[src/rtl/psum_requant_if.sv]
// Handshake bundle between the adder tree, the requantizer and its consumer.
// Signal names keep the block-side direction suffixes of psum_requant.
interface psum_requant_if #(
    parameter int InWidth    = 20,
    parameter int OutWidth   = 8,
    parameter int ShiftWidth = 5
);
    logic                         in_valid_i;
    logic                         in_ready_o;
    logic signed [InWidth-1:0]    in_data_i;
    logic        [ShiftWidth-1:0] shift_i;
    logic                         out_valid_o;
    logic                         out_ready_i;
    logic signed [OutWidth-1:0]   out_data_o;
    logic                         out_sat_o;

    modport master (
        output in_valid_i, in_data_i, shift_i, out_ready_i,
        input  in_ready_o, out_valid_o, out_data_o, out_sat_o
    );

    modport slave (
        input  in_valid_i, in_data_i, shift_i, out_ready_i,
        output in_ready_o, out_valid_o, out_data_o, out_sat_o
    );
endinterface

[src/rtl/psum_requant.sv]
// Accumulates NumAcc adder-tree sums, then applies a round-half-up arithmetic shift
// and signed saturation to OutWidth bits into a registered valid/ready output.
module psum_requant #(
    parameter int InWidth    = 20,
    parameter int NumAcc     = 4,
    parameter int OutWidth   = 8,
    parameter int ShiftWidth = 5
) (
    input  logic             clk_i,
    input  logic             rst_i,
    psum_requant_if.slave    bus
);
    localparam int AccWidth = InWidth + $clog2(NumAcc);
    localparam int CntWidth = (NumAcc > 1) ? $clog2(NumAcc) : 1;
    localparam int CmpWidth = ((AccWidth + 1 > OutWidth) ? AccWidth + 1 : OutWidth) + 1;
    localparam int unsigned MaxShift = AccWidth - 1;
    localparam logic [CntWidth-1:0] LastCnt = CntWidth'(NumAcc - 1);
    localparam logic signed [CmpWidth-1:0] OutMax = CmpWidth'((64'sd1 <<< (OutWidth - 1)) - 64'sd1);
    localparam logic signed [CmpWidth-1:0] OutMin = CmpWidth'(-(64'sd1 <<< (OutWidth - 1)));

    // Returns {sat, data}; the compare width leaves room for the rounding carry.
    function automatic logic [OutWidth:0] requant(input logic signed [AccWidth-1:0] total,
                                                  input logic [ShiftWidth-1:0] shift);
        int unsigned                 sh;
        logic signed [CmpWidth-1:0]  rnd;
        logic signed [CmpWidth-1:0]  wide;
        logic signed [CmpWidth-1:0]  r;
        sh   = (32'(shift) > MaxShift) ? MaxShift : 32'(shift);
        rnd  = (sh > 32'd0) ? ({{(CmpWidth-1){1'b0}}, 1'b1} <<< (sh - 32'd1)) : '0;
        wide = CmpWidth'(total) + rnd;
        r    = wide >>> sh;
        if (r > OutMax) begin
            return {1'b1, OutMax[OutWidth-1:0]};
        end else if (r < OutMin) begin
            return {1'b1, OutMin[OutWidth-1:0]};
        end else begin
            return {1'b0, r[OutWidth-1:0]};
        end
    endfunction

    logic [CntWidth-1:0]          cnt_q, cnt_d;
    logic signed [AccWidth-1:0]   acc_q, acc_d;
    logic [ShiftWidth-1:0]        shift_q, shift_d;
    logic                         out_valid_q, out_valid_d;
    logic signed [OutWidth-1:0]   out_data_q, out_data_d;
    logic                         out_sat_q, out_sat_d;

    logic                         last_beat_s;
    logic                         in_ready_s;
    logic                         accept_s;
    logic                         first_beat_s;
    logic signed [AccWidth-1:0]   in_ext_s;
    logic signed [AccWidth-1:0]   total_s;
    logic [ShiftWidth-1:0]        shift_eff_s;
    logic [OutWidth:0]            result_s;

    // Handshake decode, accumulation datapath and next-state selection.
    always_comb begin
        last_beat_s  = (cnt_q == LastCnt);
        first_beat_s = (cnt_q == '0);
        in_ready_s   = !(last_beat_s && out_valid_q && !bus.out_ready_i);
        accept_s     = bus.in_valid_i && in_ready_s;
        in_ext_s     = AccWidth'(bus.in_data_i);
        // With NumAcc == 1 every beat is both first and last, so shift_i is used directly.
        shift_eff_s  = first_beat_s ? bus.shift_i : shift_q;
        total_s      = first_beat_s ? in_ext_s : (acc_q + in_ext_s);
        result_s     = requant(total_s, shift_eff_s);

        cnt_d       = cnt_q;
        acc_d       = acc_q;
        shift_d     = shift_q;
        out_valid_d = out_valid_q;
        out_data_d  = out_data_q;
        out_sat_d   = out_sat_q;

        if (accept_s) begin
            cnt_d   = last_beat_s ? '0 : (cnt_q + CntWidth'(1'b1));
            acc_d   = total_s;
            shift_d = shift_eff_s;
        end else begin
            cnt_d   = cnt_q;
            acc_d   = acc_q;
            shift_d = shift_q;
        end

        if (accept_s && last_beat_s) begin
            out_valid_d = 1'b1;
            out_data_d  = result_s[OutWidth-1:0];
            out_sat_d   = result_s[OutWidth];
        end else if (bus.out_ready_i) begin
            out_valid_d = 1'b0;
        end else begin
            out_valid_d = out_valid_q;
        end
    end

    // State and output registers.
    always_ff @(posedge clk_i or posedge rst_i) begin
        if (rst_i) begin
            cnt_q       <= '0;
            acc_q       <= '0;
            shift_q     <= '0;
            out_valid_q <= 1'b0;
            out_data_q  <= '0;
            out_sat_q   <= 1'b0;
        end else begin
            cnt_q       <= cnt_d;
            acc_q       <= acc_d;
            shift_q     <= shift_d;
            out_valid_q <= out_valid_d;
            out_data_q  <= out_data_d;
            out_sat_q   <= out_sat_d;
        end
    end

    assign bus.in_ready_o  = in_ready_s;
    assign bus.out_valid_o = out_valid_q;
    assign bus.out_data_o  = out_data_q;
    assign bus.out_sat_o   = out_sat_q;
endmodule

[src/flat_wrapper.sv]
// flat-port wrapper written by rule: the top's interface ports become plain ports
module psum_requant_flat 
#(
    parameter int InWidth    = 20,
    parameter int NumAcc     = 4,
    parameter int OutWidth   = 8,
    parameter int ShiftWidth = 5
)
  (clk_i, rst_i, bus_in_valid_i, bus_in_data_i, bus_shift_i, bus_out_ready_i, bus_in_ready_o, bus_out_valid_o, bus_out_data_o, bus_out_sat_o);
  psum_requant_if #(.InWidth(InWidth), .OutWidth(OutWidth), .ShiftWidth(ShiftWidth)) bus_i ();
  input  logic clk_i;
  input  logic rst_i;
  input wire logic [$bits(bus_i.in_valid_i)-1:0] bus_in_valid_i;
  input wire logic [$bits(bus_i.in_data_i)-1:0] bus_in_data_i;
  input wire logic [$bits(bus_i.shift_i)-1:0] bus_shift_i;
  input wire logic [$bits(bus_i.out_ready_i)-1:0] bus_out_ready_i;
  output wire logic [$bits(bus_i.in_ready_o)-1:0] bus_in_ready_o;
  output wire logic [$bits(bus_i.out_valid_o)-1:0] bus_out_valid_o;
  output wire logic [$bits(bus_i.out_data_o)-1:0] bus_out_data_o;
  output wire logic [$bits(bus_i.out_sat_o)-1:0] bus_out_sat_o;
  assign bus_i.in_valid_i = bus_in_valid_i;
  assign bus_i.in_data_i = bus_in_data_i;
  assign bus_i.shift_i = bus_shift_i;
  assign bus_i.out_ready_i = bus_out_ready_i;
  assign bus_in_ready_o = bus_i.in_ready_o;
  assign bus_out_valid_o = bus_i.out_valid_o;
  assign bus_out_data_o = bus_i.out_data_o;
  assign bus_out_sat_o = bus_i.out_sat_o;
  psum_requant #(.InWidth(InWidth), .NumAcc(NumAcc), .OutWidth(OutWidth), .ShiftWidth(ShiftWidth)) u_core (.clk_i(clk_i), .rst_i(rst_i), .bus(bus_i));
endmodule
[config.mk]
export PLATFORM = asap7
export DESIGN_NAME = psum_requant_flat
export DESIGN_NICKNAME = d
export VERILOG_FILES = /design/src/rtl/psum_requant_if.sv /design/src/rtl/psum_requant.sv /design/src/flat_wrapper.sv
export SDC_FILE = /design/constraint.sdc
export NUM_CORES = 1
export LEC_CHECK = 0
export BUFFER_PORTS_ARGS = -buffer_cell BUFx3_ASAP7_75t_R
export CELL_PAD_IN_SITES_DETAIL_PLACEMENT = 2
export CELL_PAD_IN_SITES_GLOBAL_PLACEMENT = 2
export CORE_UTILIZATION = 41
export CORNER = WC
export DETAILED_ROUTE_END_ITERATION = 12
export PLACE_DENSITY = 0.88
export SLEW_MARGIN = 20
export SYNTH_ARGS = -nofsm -noshare
export SYNTH_HDL_FRONTEND = slang
export SYNTH_SLANG_ARGS = --single-unit
[constraint.sdc]
# times in ps, capacitances in fF
create_clock -name clk_i -period 1570 [get_ports clk_i]
set_clock_uncertainty 10 [all_clocks]
set_input_delay 314 -clock clk_i [delete_from_list [all_inputs] [get_ports clk_i]]
set_output_delay 314 -clock clk_i [all_outputs]
set_load 0.5 [all_outputs]
==> results.ini, run 1 <==
[detailed_routing]
routed_wl_microns = 3510
wl_m4_microns = 229
wl_m3_microns = 1830
dr.first_iter.drc_count = 219
ant_nets = 0
vias = 10919
drc = 0
wl_per_cell_microns = 2.83
viasPerCell = 8.79
wl_m2_microns = 1420
first_pass_iters = 4

[synthesis]
ys_seq_area_share_pct = 11.9
synth_comb_area_leader = compound AO/OA/AOI/OAI gates
synthAdderAreaFrac_pct = 1.70
postSynthAreaPerCell_sq_um = 0.116
ys_warn_count = 1
ys_top_cells_by_count = 94 x AO21x1, 90 x AND2x2, 76 x NAND2x1, 69 x OA21x2, 68 x OR3x1
synth.most_common_cell = AO21x1
yosysUniqueCellTypes = 49
async_reset_ff_share_pct = 100
ys_ff_latch = 39
synth.area.top_cells = DFFASRHQNx1 12%, AO21x1 6.6%, AND2x2 6.3%
ys.flop_type = DFFASRHQNx1
synth_top_area_share_pct = 11.9
synth_compound_area_share_pct = 38.8
yosys.area.top_type = DFFASRHQNx1
syn-cell-area_sq_um = 125
synthXorXnorAreaFrac_pct = 6.19
syn_inst = 1074
yosys.area_share.simple_pct = 34.8

[placed_design]
portBuffers = 39
dp_hpwl_microns = 2780
gp_congestion = 0.592
placed_cells = 1232

[floorplanning]
core_area_sq_um = 300
die_area_sq_um = 378
io_pins = 40
die_w_microns = 19.4
die_h_microns = 19.4
start_util_pct = 41.5
fp-row-count = 64

[clock_tree]
cts_buffer_depth = 2
path_clk_slew_ps = 45
cts.sinks = 39
worstSkewPairLatency_ps = 90
clock-root-buffer = BUFx4
cts_resized = 0
postCtsHoldBufs = 0
cts_setup_buffers = 0
cts_buffers = 5
h-tree-depth = 2
cts_tree = done

[finish]
layout-drive-gt1-share_pct = 36.8
num-fill-cells = 2024
fin_cells = 1242
num_antenna_cells = 0
area_growth_pct = 4.84
nNetsFinal = 1144

[timing]
finalSetupViolations = 0
tns_ps = 0
drv_slew = 0
finalHoldWorstSlack_ps = 74.2
tightest_slew_ps = 212
fin_crit_ps = 1445
finalHoldViolations = 0
post-route-period-util_pct = 92.0
slew_headroom_pct = 33.8
max_freq_mhz = 692
rsz0062_at_grt = false

[min_path]
hold_depth = 1
hold_class = flip-flop to flip-flop

[job]
drv_cap = 0

[global_routing]
grt_usage_pct = 11.0
first_global_vias = 10198
grt_pass1_wl_microns = 5430
grt_max_degree = 37
grt.overflow.total = 0

[run_status]
status = finished clean

[critical_path]
path_max_fanout = 15
cp-start-kind = flip-flop
setup.worst_path.end_class = flip-flop
crit_type = flip-flop to flip-flop
reg2reg_depth = 22
required_ps = 1629
cp_data_arrival_time_ps = 1504

==> critical path, stage by stage, from the launching register on <==
cell and delay [ps]:
DFFASRHQNx1 175, BUFx2 95, AOI21x1 35, OR4x1 86
OR3x1 77, OR2x2 58, FAx1 42, INVx1 33
MAJx2 48, MAJx2 48, OR5x1 92, OR3x1 63
OR3x1 49, AO33x2 70, AO221x1 50, AO21x1 45
AND3x1 34, OA21x2 37, AOI221x1 27, AND4x1 50
AND5x1 59, AO21x1 65, OA222x2 70
==> final timing paths <==
path	slack (ps)	to	start
hold reg to reg	74	u_core.bus.out_sat_o$_DFFE_PP0P_	u_core.bus.out_sat_o$_DFFE_PP0P_
hold / removal	74	u_core.bus.out_sat_o$_DFFE_PP0P_	u_core.bus.out_sat_o$_DFFE_PP0P_
min in group asynchronous	233	u_core.bus.out_sat_o$_DFFE_PP0P_	rst_i
max in group asynchronous	1146	u_core.acc_q[11]$_DFFE_PP0P_	rst_i
setup reg to reg	125	u_core.bus.out_data_o[0]$_DFFE_PP0P_	u_core.cnt_q[0]$_DFFE_PP0P_
setup / recovery	125	u_core.bus.out_data_o[0]$_DFFE_PP0P_	u_core.cnt_q[0]$_DFFE_PP0P_
==> routing by layer <==
metal | GRT usage, % | part of all wire (%)
M5 | 1.42 | 1.1
M4 | 1.52 | 6.5
M6 | 0 | 0
M7 | 0 | 0
M2 | 25.8 | 40
M3 | 24.0 | 52
==> per-stage QoR <==
step	utilization, %	cell area [sq um]	setup WS, ps
after floorplan	-	126	121
after global placement	43.1	129	60.0
after detailed placement	43.1	129	36.8
after CTS	43.4	130	136
after global routing	43.5	131	85.2
final	43.5	131	125
==> flip-flops by register name, indices dropped and copies added, names as in the netlist <==
signal and cells:
u_core.bus.out_sat_o 1, u_core.acc_q 22, u_core.bus.out_valid_o 1, u_core.cnt_q 2, u_core.shift_q 5, u_core.bus.out_data_o 8
==> cell usage in the layout, fill, tap and decap left out, types with 4 or more instances in the layout <==
cell type     n
XNOR2x2      37
INVx1        65
AOI21x1      32
AOI221x1      7
TIEHIx1      39
OA211x2      37
AOI22x1       6
OR3x1        68
AND2x2       90
BUFx3        42
AND3x1       59
AO21x1       93
OR4x1        28
BUFx2        13
AO32x1       12
AO31x2       10
AO211x2      11
AO221x1      18
XOR2x2       10
AND4x1       39
NAND2x1      76
AND5x1        7
OA21x2       69
OA31x2       13
NOR3x1        7
MAJx2        13
OR2x2        26
OA22x2        5
DFFASRHQNx1  39
NOR2x1       35
OA222x2      11
BUFx4         5
OR5x1         4
NAND3x1      16
AO22x1       10
AOI211x1     19
OAI21x1      20
==> cell type report <==
type | count | area (sq um) | share of cell area, %
timing repair buffer | 57 | 5.03 | 3.85
clock buffer | 5 | 0.510 | 0.390
multi-input combinational | 904 | 102 | 77.8
sequential | 39 | 14.8 | 11.3
tie | 39 | 1.71 | 1.31
clock inverter | 3 | 0.292 | 0.223
inverter | 67 | 2.96 | 2.26
tap | 128 | 3.73 | 2.86
==> kinds of logic after synthesis <==
kind of cell | after synthesis
AO/OA/AOI/OAI | 382
adder cells (fa/ha/maj) | 15
AND/OR/NAND/NOR | 459
flip-flops | 39
other | 1
XOR/XNOR | 48
buffers and inverters | 130
Power of run 1 is not shown: default switching activity piles up to over one toggle a cycle in this logic, so the estimate is an artifact.
==> run 2: changes to the inputs <==
--- a/config.mk
+++ b/config.mk
@@ -8,10 +8,11 @@
 export BUFFER_PORTS_ARGS = -buffer_cell BUFx3_ASAP7_75t_R
 export CELL_PAD_IN_SITES_DETAIL_PLACEMENT = 2
 export CELL_PAD_IN_SITES_GLOBAL_PLACEMENT = 2
+export CORE_MARGIN = 1.5
 export CORE_UTILIZATION = 41
 export CORNER = WC
 export DETAILED_ROUTE_END_ITERATION = 12
-export PLACE_DENSITY = 0.88
+export PLACE_DENSITY = 0.91
 export SLEW_MARGIN = 20
 export SYNTH_ARGS = -nofsm -noshare
 export SYNTH_HDL_FRONTEND = slang
==> constraint.sdc (replaced) <==
# times in ps, capacitances in fF
create_clock -name clk_i -period 1450 [get_ports clk_i]
set_clock_uncertainty 10 [all_clocks]
set_input_delay 290 -clock clk_i [delete_from_list [all_inputs] [get_ports clk_i]]
set_output_delay 290 -clock clk_i [all_outputs]
set_load 0.5 [all_outputs]
==> results.ini, run 2 (same netlist as run 1, synthesis figures left out) <==
[finish]
final_core_util_pct = 43.9  ; +0.43 points
area_growth_pct = 5.87
final_cell_mix = 93 x AO21x1, 90 x AND2x2, 76 x NAND2x1, 69 x OA21x2, 68 x OR3x1
largest_reg_flops = 22  ; unchanged
nNetsFinal = 1165  ; +1.8%
final_common_cell = AO21x1
top_register = u_core.acc_q
final_area_sq_um = 132  ; +0.98%
num_antenna_cells = 0  ; unchanged
layout-drive-gt1-share_pct = 38.0  ; +1.2 points
num-fill-cells = 1992  ; -1.6%

[clock_tree]
h-tree-depth = 2  ; unchanged
cts_buffer_depth = 2  ; unchanged
cts_setup_buffers = 0  ; unchanged
path_clk_slew_ps = 43  ; -2 ps
cts.sinks = 39  ; unchanged
cts_tree = done
cts_resized = 0  ; unchanged
postCtsHoldBufs = 0  ; unchanged
worstSkewPairLatency_ps = 95  ; +5 ps
cts_buffers = 5  ; unchanged
clock-root-buffer = BUFx4

[floorplanning]
die_h_microns = 20.4  ; +5.1%
start_util_pct = 41.5  ; unchanged
die_area_sq_um = 418  ; +11%
core_area_sq_um = 300  ; unchanged
io_pins = 40  ; unchanged
die_w_microns = 20.4  ; +5.1%
fp-row-count = 64  ; unchanged

[critical_path]
cp_data_arrival_time_ps = 1427  ; -78 ps
critPathLaunch = bus_in_data_i[0]
path_max_fanout = 8  ; -7
rr_startpoint = u_core.cnt_q[1]$_DFFE_PP0P_
setup.worst_path.end_class = flip-flop
crit_type = primary input to flip-flop
cp-start-kind = primary input
required_ps = 1504  ; -125 ps

[placed_design]
dp_hpwl_microns = 2890  ; +4.1%
gp_congestion = 0.598  ; +1.0%
dpl_cell_area_sq_um = 131  ; +1.3%
detailedPlace.worstSlack_ps = -14.6  ; -51.4 ps
portBuffers = 39  ; unchanged

[global_routing]
grt.overflow.total = 0  ; unchanged
grt_usage_pct = 10.4  ; -0.61 points
grt_max_degree = 44  ; +19%
grt_pass1_wl_microns = 5600  ; +3.2%
first_global_vias = 10487  ; +2.8%

[detailed_routing]
vias = 11132  ; +2.0%
ant_nets = 0  ; unchanged
first_pass_iters = 4  ; unchanged
wl_m4_microns = 258  ; +13%
wl_m2_microns = 1380  ; -2.9%
wl_per_cell_microns = 2.89  ; +2.1%
dr.first_iter.drc_count = 249  ; +14%
routed_wl_microns = 3650  ; +3.8%
viasPerCell = 8.81  ; +0.26%
drc = 0  ; unchanged
wl_m3_microns = 1940  ; +6.1%

[timing]
post-route-period-util_pct = 94.7
slew_headroom_pct = 31.2  ; -2.6 points
finalHoldWorstSlack_ps = 73.3  ; -0.848 ps
finalSetupViolations = 0  ; unchanged
fin_crit_ps = 1373
fin_ws_ps = 77.4  ; -47.4 ps
tightest_slew_ps = 220  ; +8.32 ps
drv_slew = 0  ; unchanged
max_freq_mhz = 729
finalHoldViolations = 0  ; unchanged
rsz0062_at_grt = false

[run_status]
status = finished clean

[min_path]
min_from = u_core.bus.out_data_o[7]$_DFFE_PP0P_
hold_class = flip-flop to flip-flop

[job]
drv_cap = 0  ; unchanged

-- run 2: stage by stage --
stage / setup TNS, ps / std cells
final: 0 / 1263
after global routing: 0 / 1263
after CTS: 0 / 1263
after detailed placement: -79.1 / 1255
after global placement: 0 / 1255
after floorplan: 0 / 1112
-- run 2: final timing paths --
| check | end | slack (ps) | cells after the start |
|---|---|---|---|
| min in group asynchronous | u_core.bus.out_sat_o$_DFFE_PP0P_ | 207 | 2 |
| setup reg to reg | u_core.bus.out_data_o[1]$_DFFE_PP0P_ | 111 | 22 |
| max in group asynchronous | u_core.acc_q[14]$_DFFE_PP0P_ | 1046 | 3 |
| setup / recovery | u_core.bus.out_data_o[0]$_DFFE_PP0P_ | 77 | 23 |
| hold reg to reg | u_core.bus.out_data_o[7]$_DFFE_PP0P_ | 73 | 1 |
| hold / removal | u_core.bus.out_data_o[7]$_DFFE_PP0P_ | 73 | 1 |
-- run 2: layer usage --
layer	share of wire (%)	vias to the layer above	track usage, %
M1	-	4116	-
M2	38	6424	23.8
M3	53	549	23.0
M4	7.1	43	1.16
M5	2.0	0	1.82
M6	0	0	0
M7	0	-	0
-- run 2: final cells by class --
class / instances / area (sq um) / share of cell area [%]
Tap cell: 128 / 3.73 / 2.83
Sequential cell: 39 / 14.8 / 11.2
Clock inverter: 3 / 0.292 / 0.221
Tie cell: 39 / 1.71 / 1.29
Timing Repair Buffer: 78 / 6.31 / 4.78
Multi-Input combinational cell: 904 / 102 / 77.0
Clock buffer: 5 / 0.510 / 0.387
Inverter: 67 / 2.96 / 2.24
-- run 2: worst max-delay path, cell delays in order --
cell and delay [ps]:
BUFx3 25, AND2x2 33, FAx1 44, INVx1 29, MAJx2 58, AO21x1 51, AO21x1 51, BUFx3 44
NAND3x1 30, AO221x1 55, AND3x1 66, OR3x1 47, AND3x1 53, AO221x1 71, OR3x1 40, AND5x1 78
OR4x1 35, AO32x1 48, OA22x2 40, AND4x1 44, AND5x1 60, AO21x1 63, OA222x2 68
Power of run 2 is left out for the same reason.
==> run 3: changes to the inputs <==
--- a/config.mk
+++ b/config.mk
@@ -12,6 +12,7 @@
 export CORE_UTILIZATION = 41
 export CORNER = WC
 export DETAILED_ROUTE_END_ITERATION = 12
+export MAX_ROUTING_LAYER = M5
 export PLACE_DENSITY = 0.91
 export SLEW_MARGIN = 20
 export SYNTH_ARGS = -nofsm -noshare
==> results.ini, run 3 (same netlist as run 1, synthesis figures left out) <==
[run_status]
status = finished clean

[critical_path]
rr_startpoint = u_core.cnt_q[1]$_DFFE_PP0P_
crit_family = compound AO/OA/AOI/OAI gates
path_cells = BUFx3 -> AND2x2 -> FAx1 -> INVx1 -> MAJx2 -> AO21x1 -> AO21x1 -> BUFx3 -> NAND3x1 -> AO221x1 -> AND3x1 -> OR3x1 -> AND4x1 -> AO21x1 -> AO221x1 -> AO32x1 -> AO31x2 -> AO32x1 -> OA22x2 -> AND4x1 -> AND5x1 -> AO21x1 -> OA222x2
required_ps = 1503  ; about the same
crit_type = primary input to flip-flop
path_max_fanout = 8  ; unchanged
cp-start-kind = primary input
setup.worst_path.end_class = flip-flop
crit_top_cell = AO21x1
slowest_delay_ps = 75  ; -3 ps
crit_slowest_cell = AND4x1
critPathBufInv = 3  ; unchanged
critPathLaunch = bus_in_data_i[0]
cp_data_arrival_time_ps = 1433  ; +6 ps

[timing]
fin_ws_ps = 69.7  ; -7.70 ps
max_freq_mhz = 724  ; -0.56%
finalHoldViolations = 0  ; unchanged
finalSetupViolations = 0  ; unchanged
rsz0062_at_grt = false
slew_headroom_pct = 31.1  ; -0.087 points
fin_crit_ps = 1380  ; +7.70 ps
tightest_slew_ps = 221  ; +0.279 ps
tns_ps = 0  ; unchanged
drv_slew = 0  ; unchanged
post-route-period-util_pct = 95.2  ; +0.53 points

[floorplanning]
die_area_sq_um = 418  ; unchanged
fp-row-count = 64  ; unchanged
core_area_sq_um = 300  ; unchanged
die_h_microns = 20.4  ; unchanged
die_w_microns = 20.4  ; unchanged
start_util_pct = 41.5  ; unchanged
io_pins = 40  ; unchanged

[finish]
final-seq-area_sq_um = 14.8  ; unchanged
final_common_cell = AO21x1
final_cell_mix = 93 x AO21x1, 90 x AND2x2, 76 x NAND2x1, 69 x OA21x2, 68 x OR3x1
top_register = u_core.acc_q
multi_input_area_sq_um = 102  ; unchanged
num-fill-cells = 2003  ; +0.55%
num_antenna_cells = 0  ; unchanged
largest_reg_flops = 22  ; unchanged
area_growth_pct = 5.88  ; about the same
nNetsFinal = 1165  ; unchanged
layout-drive-gt1-share_pct = 38.0  ; unchanged

[global_routing]
grt.overflow.total = 0  ; unchanged
grt_max_degree = 44  ; unchanged
first_global_vias = 10517  ; +0.29%
grt_usage_pct = 13.4  ; +3.1 points
grt_pass1_wl_microns = 5600  ; about the same

[detailed_routing]
first_pass_iters = 4  ; unchanged
wl_per_cell_microns = 2.88  ; -0.36%
ant_nets = 0  ; unchanged
wl_m3_microns = 1940  ; -0.10%
vias = 11097  ; -0.31%
routed_wl_microns = 3630  ; -0.36%
wl_m4_microns = 233  ; -9.7%
wl_m2_microns = 1390  ; +0.80%
dr.first_iter.drc_count = 324  ; +30%
viasPerCell = 8.79  ; -0.31%
drc = 0  ; unchanged

[placed_design]
dp_hpwl_microns = 2920  ; +0.76%
detailedPlace.worstSlack_ps = -15.0  ; -0.376 ps
portBuffers = 39  ; unchanged
gp_congestion = 0.643  ; +7.5%

[clock_tree]
cts_resized = 0  ; unchanged
h-tree-depth = 2  ; unchanged
postCtsHoldBufs = 0  ; unchanged
cts_buffers = 5  ; unchanged
cts_setup_buffers = 0  ; unchanged
cts_tree = done
cts_buffer_depth = 2  ; unchanged
clock-root-buffer = BUFx4
path_clk_slew_ps = 43  ; about the same
cts.sinks = 39  ; unchanged
worstSkewPairLatency_ps = 91  ; -3 ps

[job]
drv_cap = 0  ; unchanged

[min_path]
min_from = u_core.bus.out_sat_o$_DFFE_PP0P_
hold_class = flip-flop to flip-flop

## run 3: cell count changes in the layout (fill, tap and decap cells not counted)
cell	previous run	this run
BUFx3	43	44
BUFx2	35	34
## run 3: worst paths after layout
path | endpoint | slack, ps | depth (start not counted)
min | u_core.bus.out_sat_o$_DFFE_PP0P_ | 76 | 1
max in group asynchronous | u_core.acc_q[11]$_DFFE_PP0P_ | 1051 | 3
min in group asynchronous | u_core.bus.out_data_o[2]$_DFFE_PP0P_ | 207 | 2
min reg2reg | u_core.bus.out_sat_o$_DFFE_PP0P_ | 76 | 1
max reg2reg | u_core.bus.out_data_o[1]$_DFFE_PP0P_ | 113 | 22
max | u_core.bus.out_data_o[0]$_DFFE_PP0P_ | 70 | 23
## run 3: cell type report
cell class,count,area share (%)
Multi-Input combinational cell,904,77.0
Inverter,67,2.24
Clock inverter,3,0.221
Tap cell,128,2.83
Sequential cell,39,11.2
Timing Repair Buffer,78,4.79
Clock buffer,5,0.387
Tie cell,39,1.29
## run 3: routing by layer
metal	vias to the layer above	share of wire, %	track usage [%]
M1	4117	-	-
M7	-	0	-
M5	0	2.1	1.81
M4	53	6.4	1.15
M2	6444	38	23.5
M6	0	0	-
M3	483	53	23.0
## run 3: per-stage QoR
stage               utilization (%)  cell area, sq um  hold WS, ps  cells
floorplan                         -               126         70.4   1112
global placement               43.7               131         74.7   1255
detailed placement             43.7               131         75.0   1255
CTS                            43.9               132         74.4   1263
global route                   43.9               132         77.5   1263
finish                         43.9               132         75.8   1263
Power of run 3 is left out for the same reason.
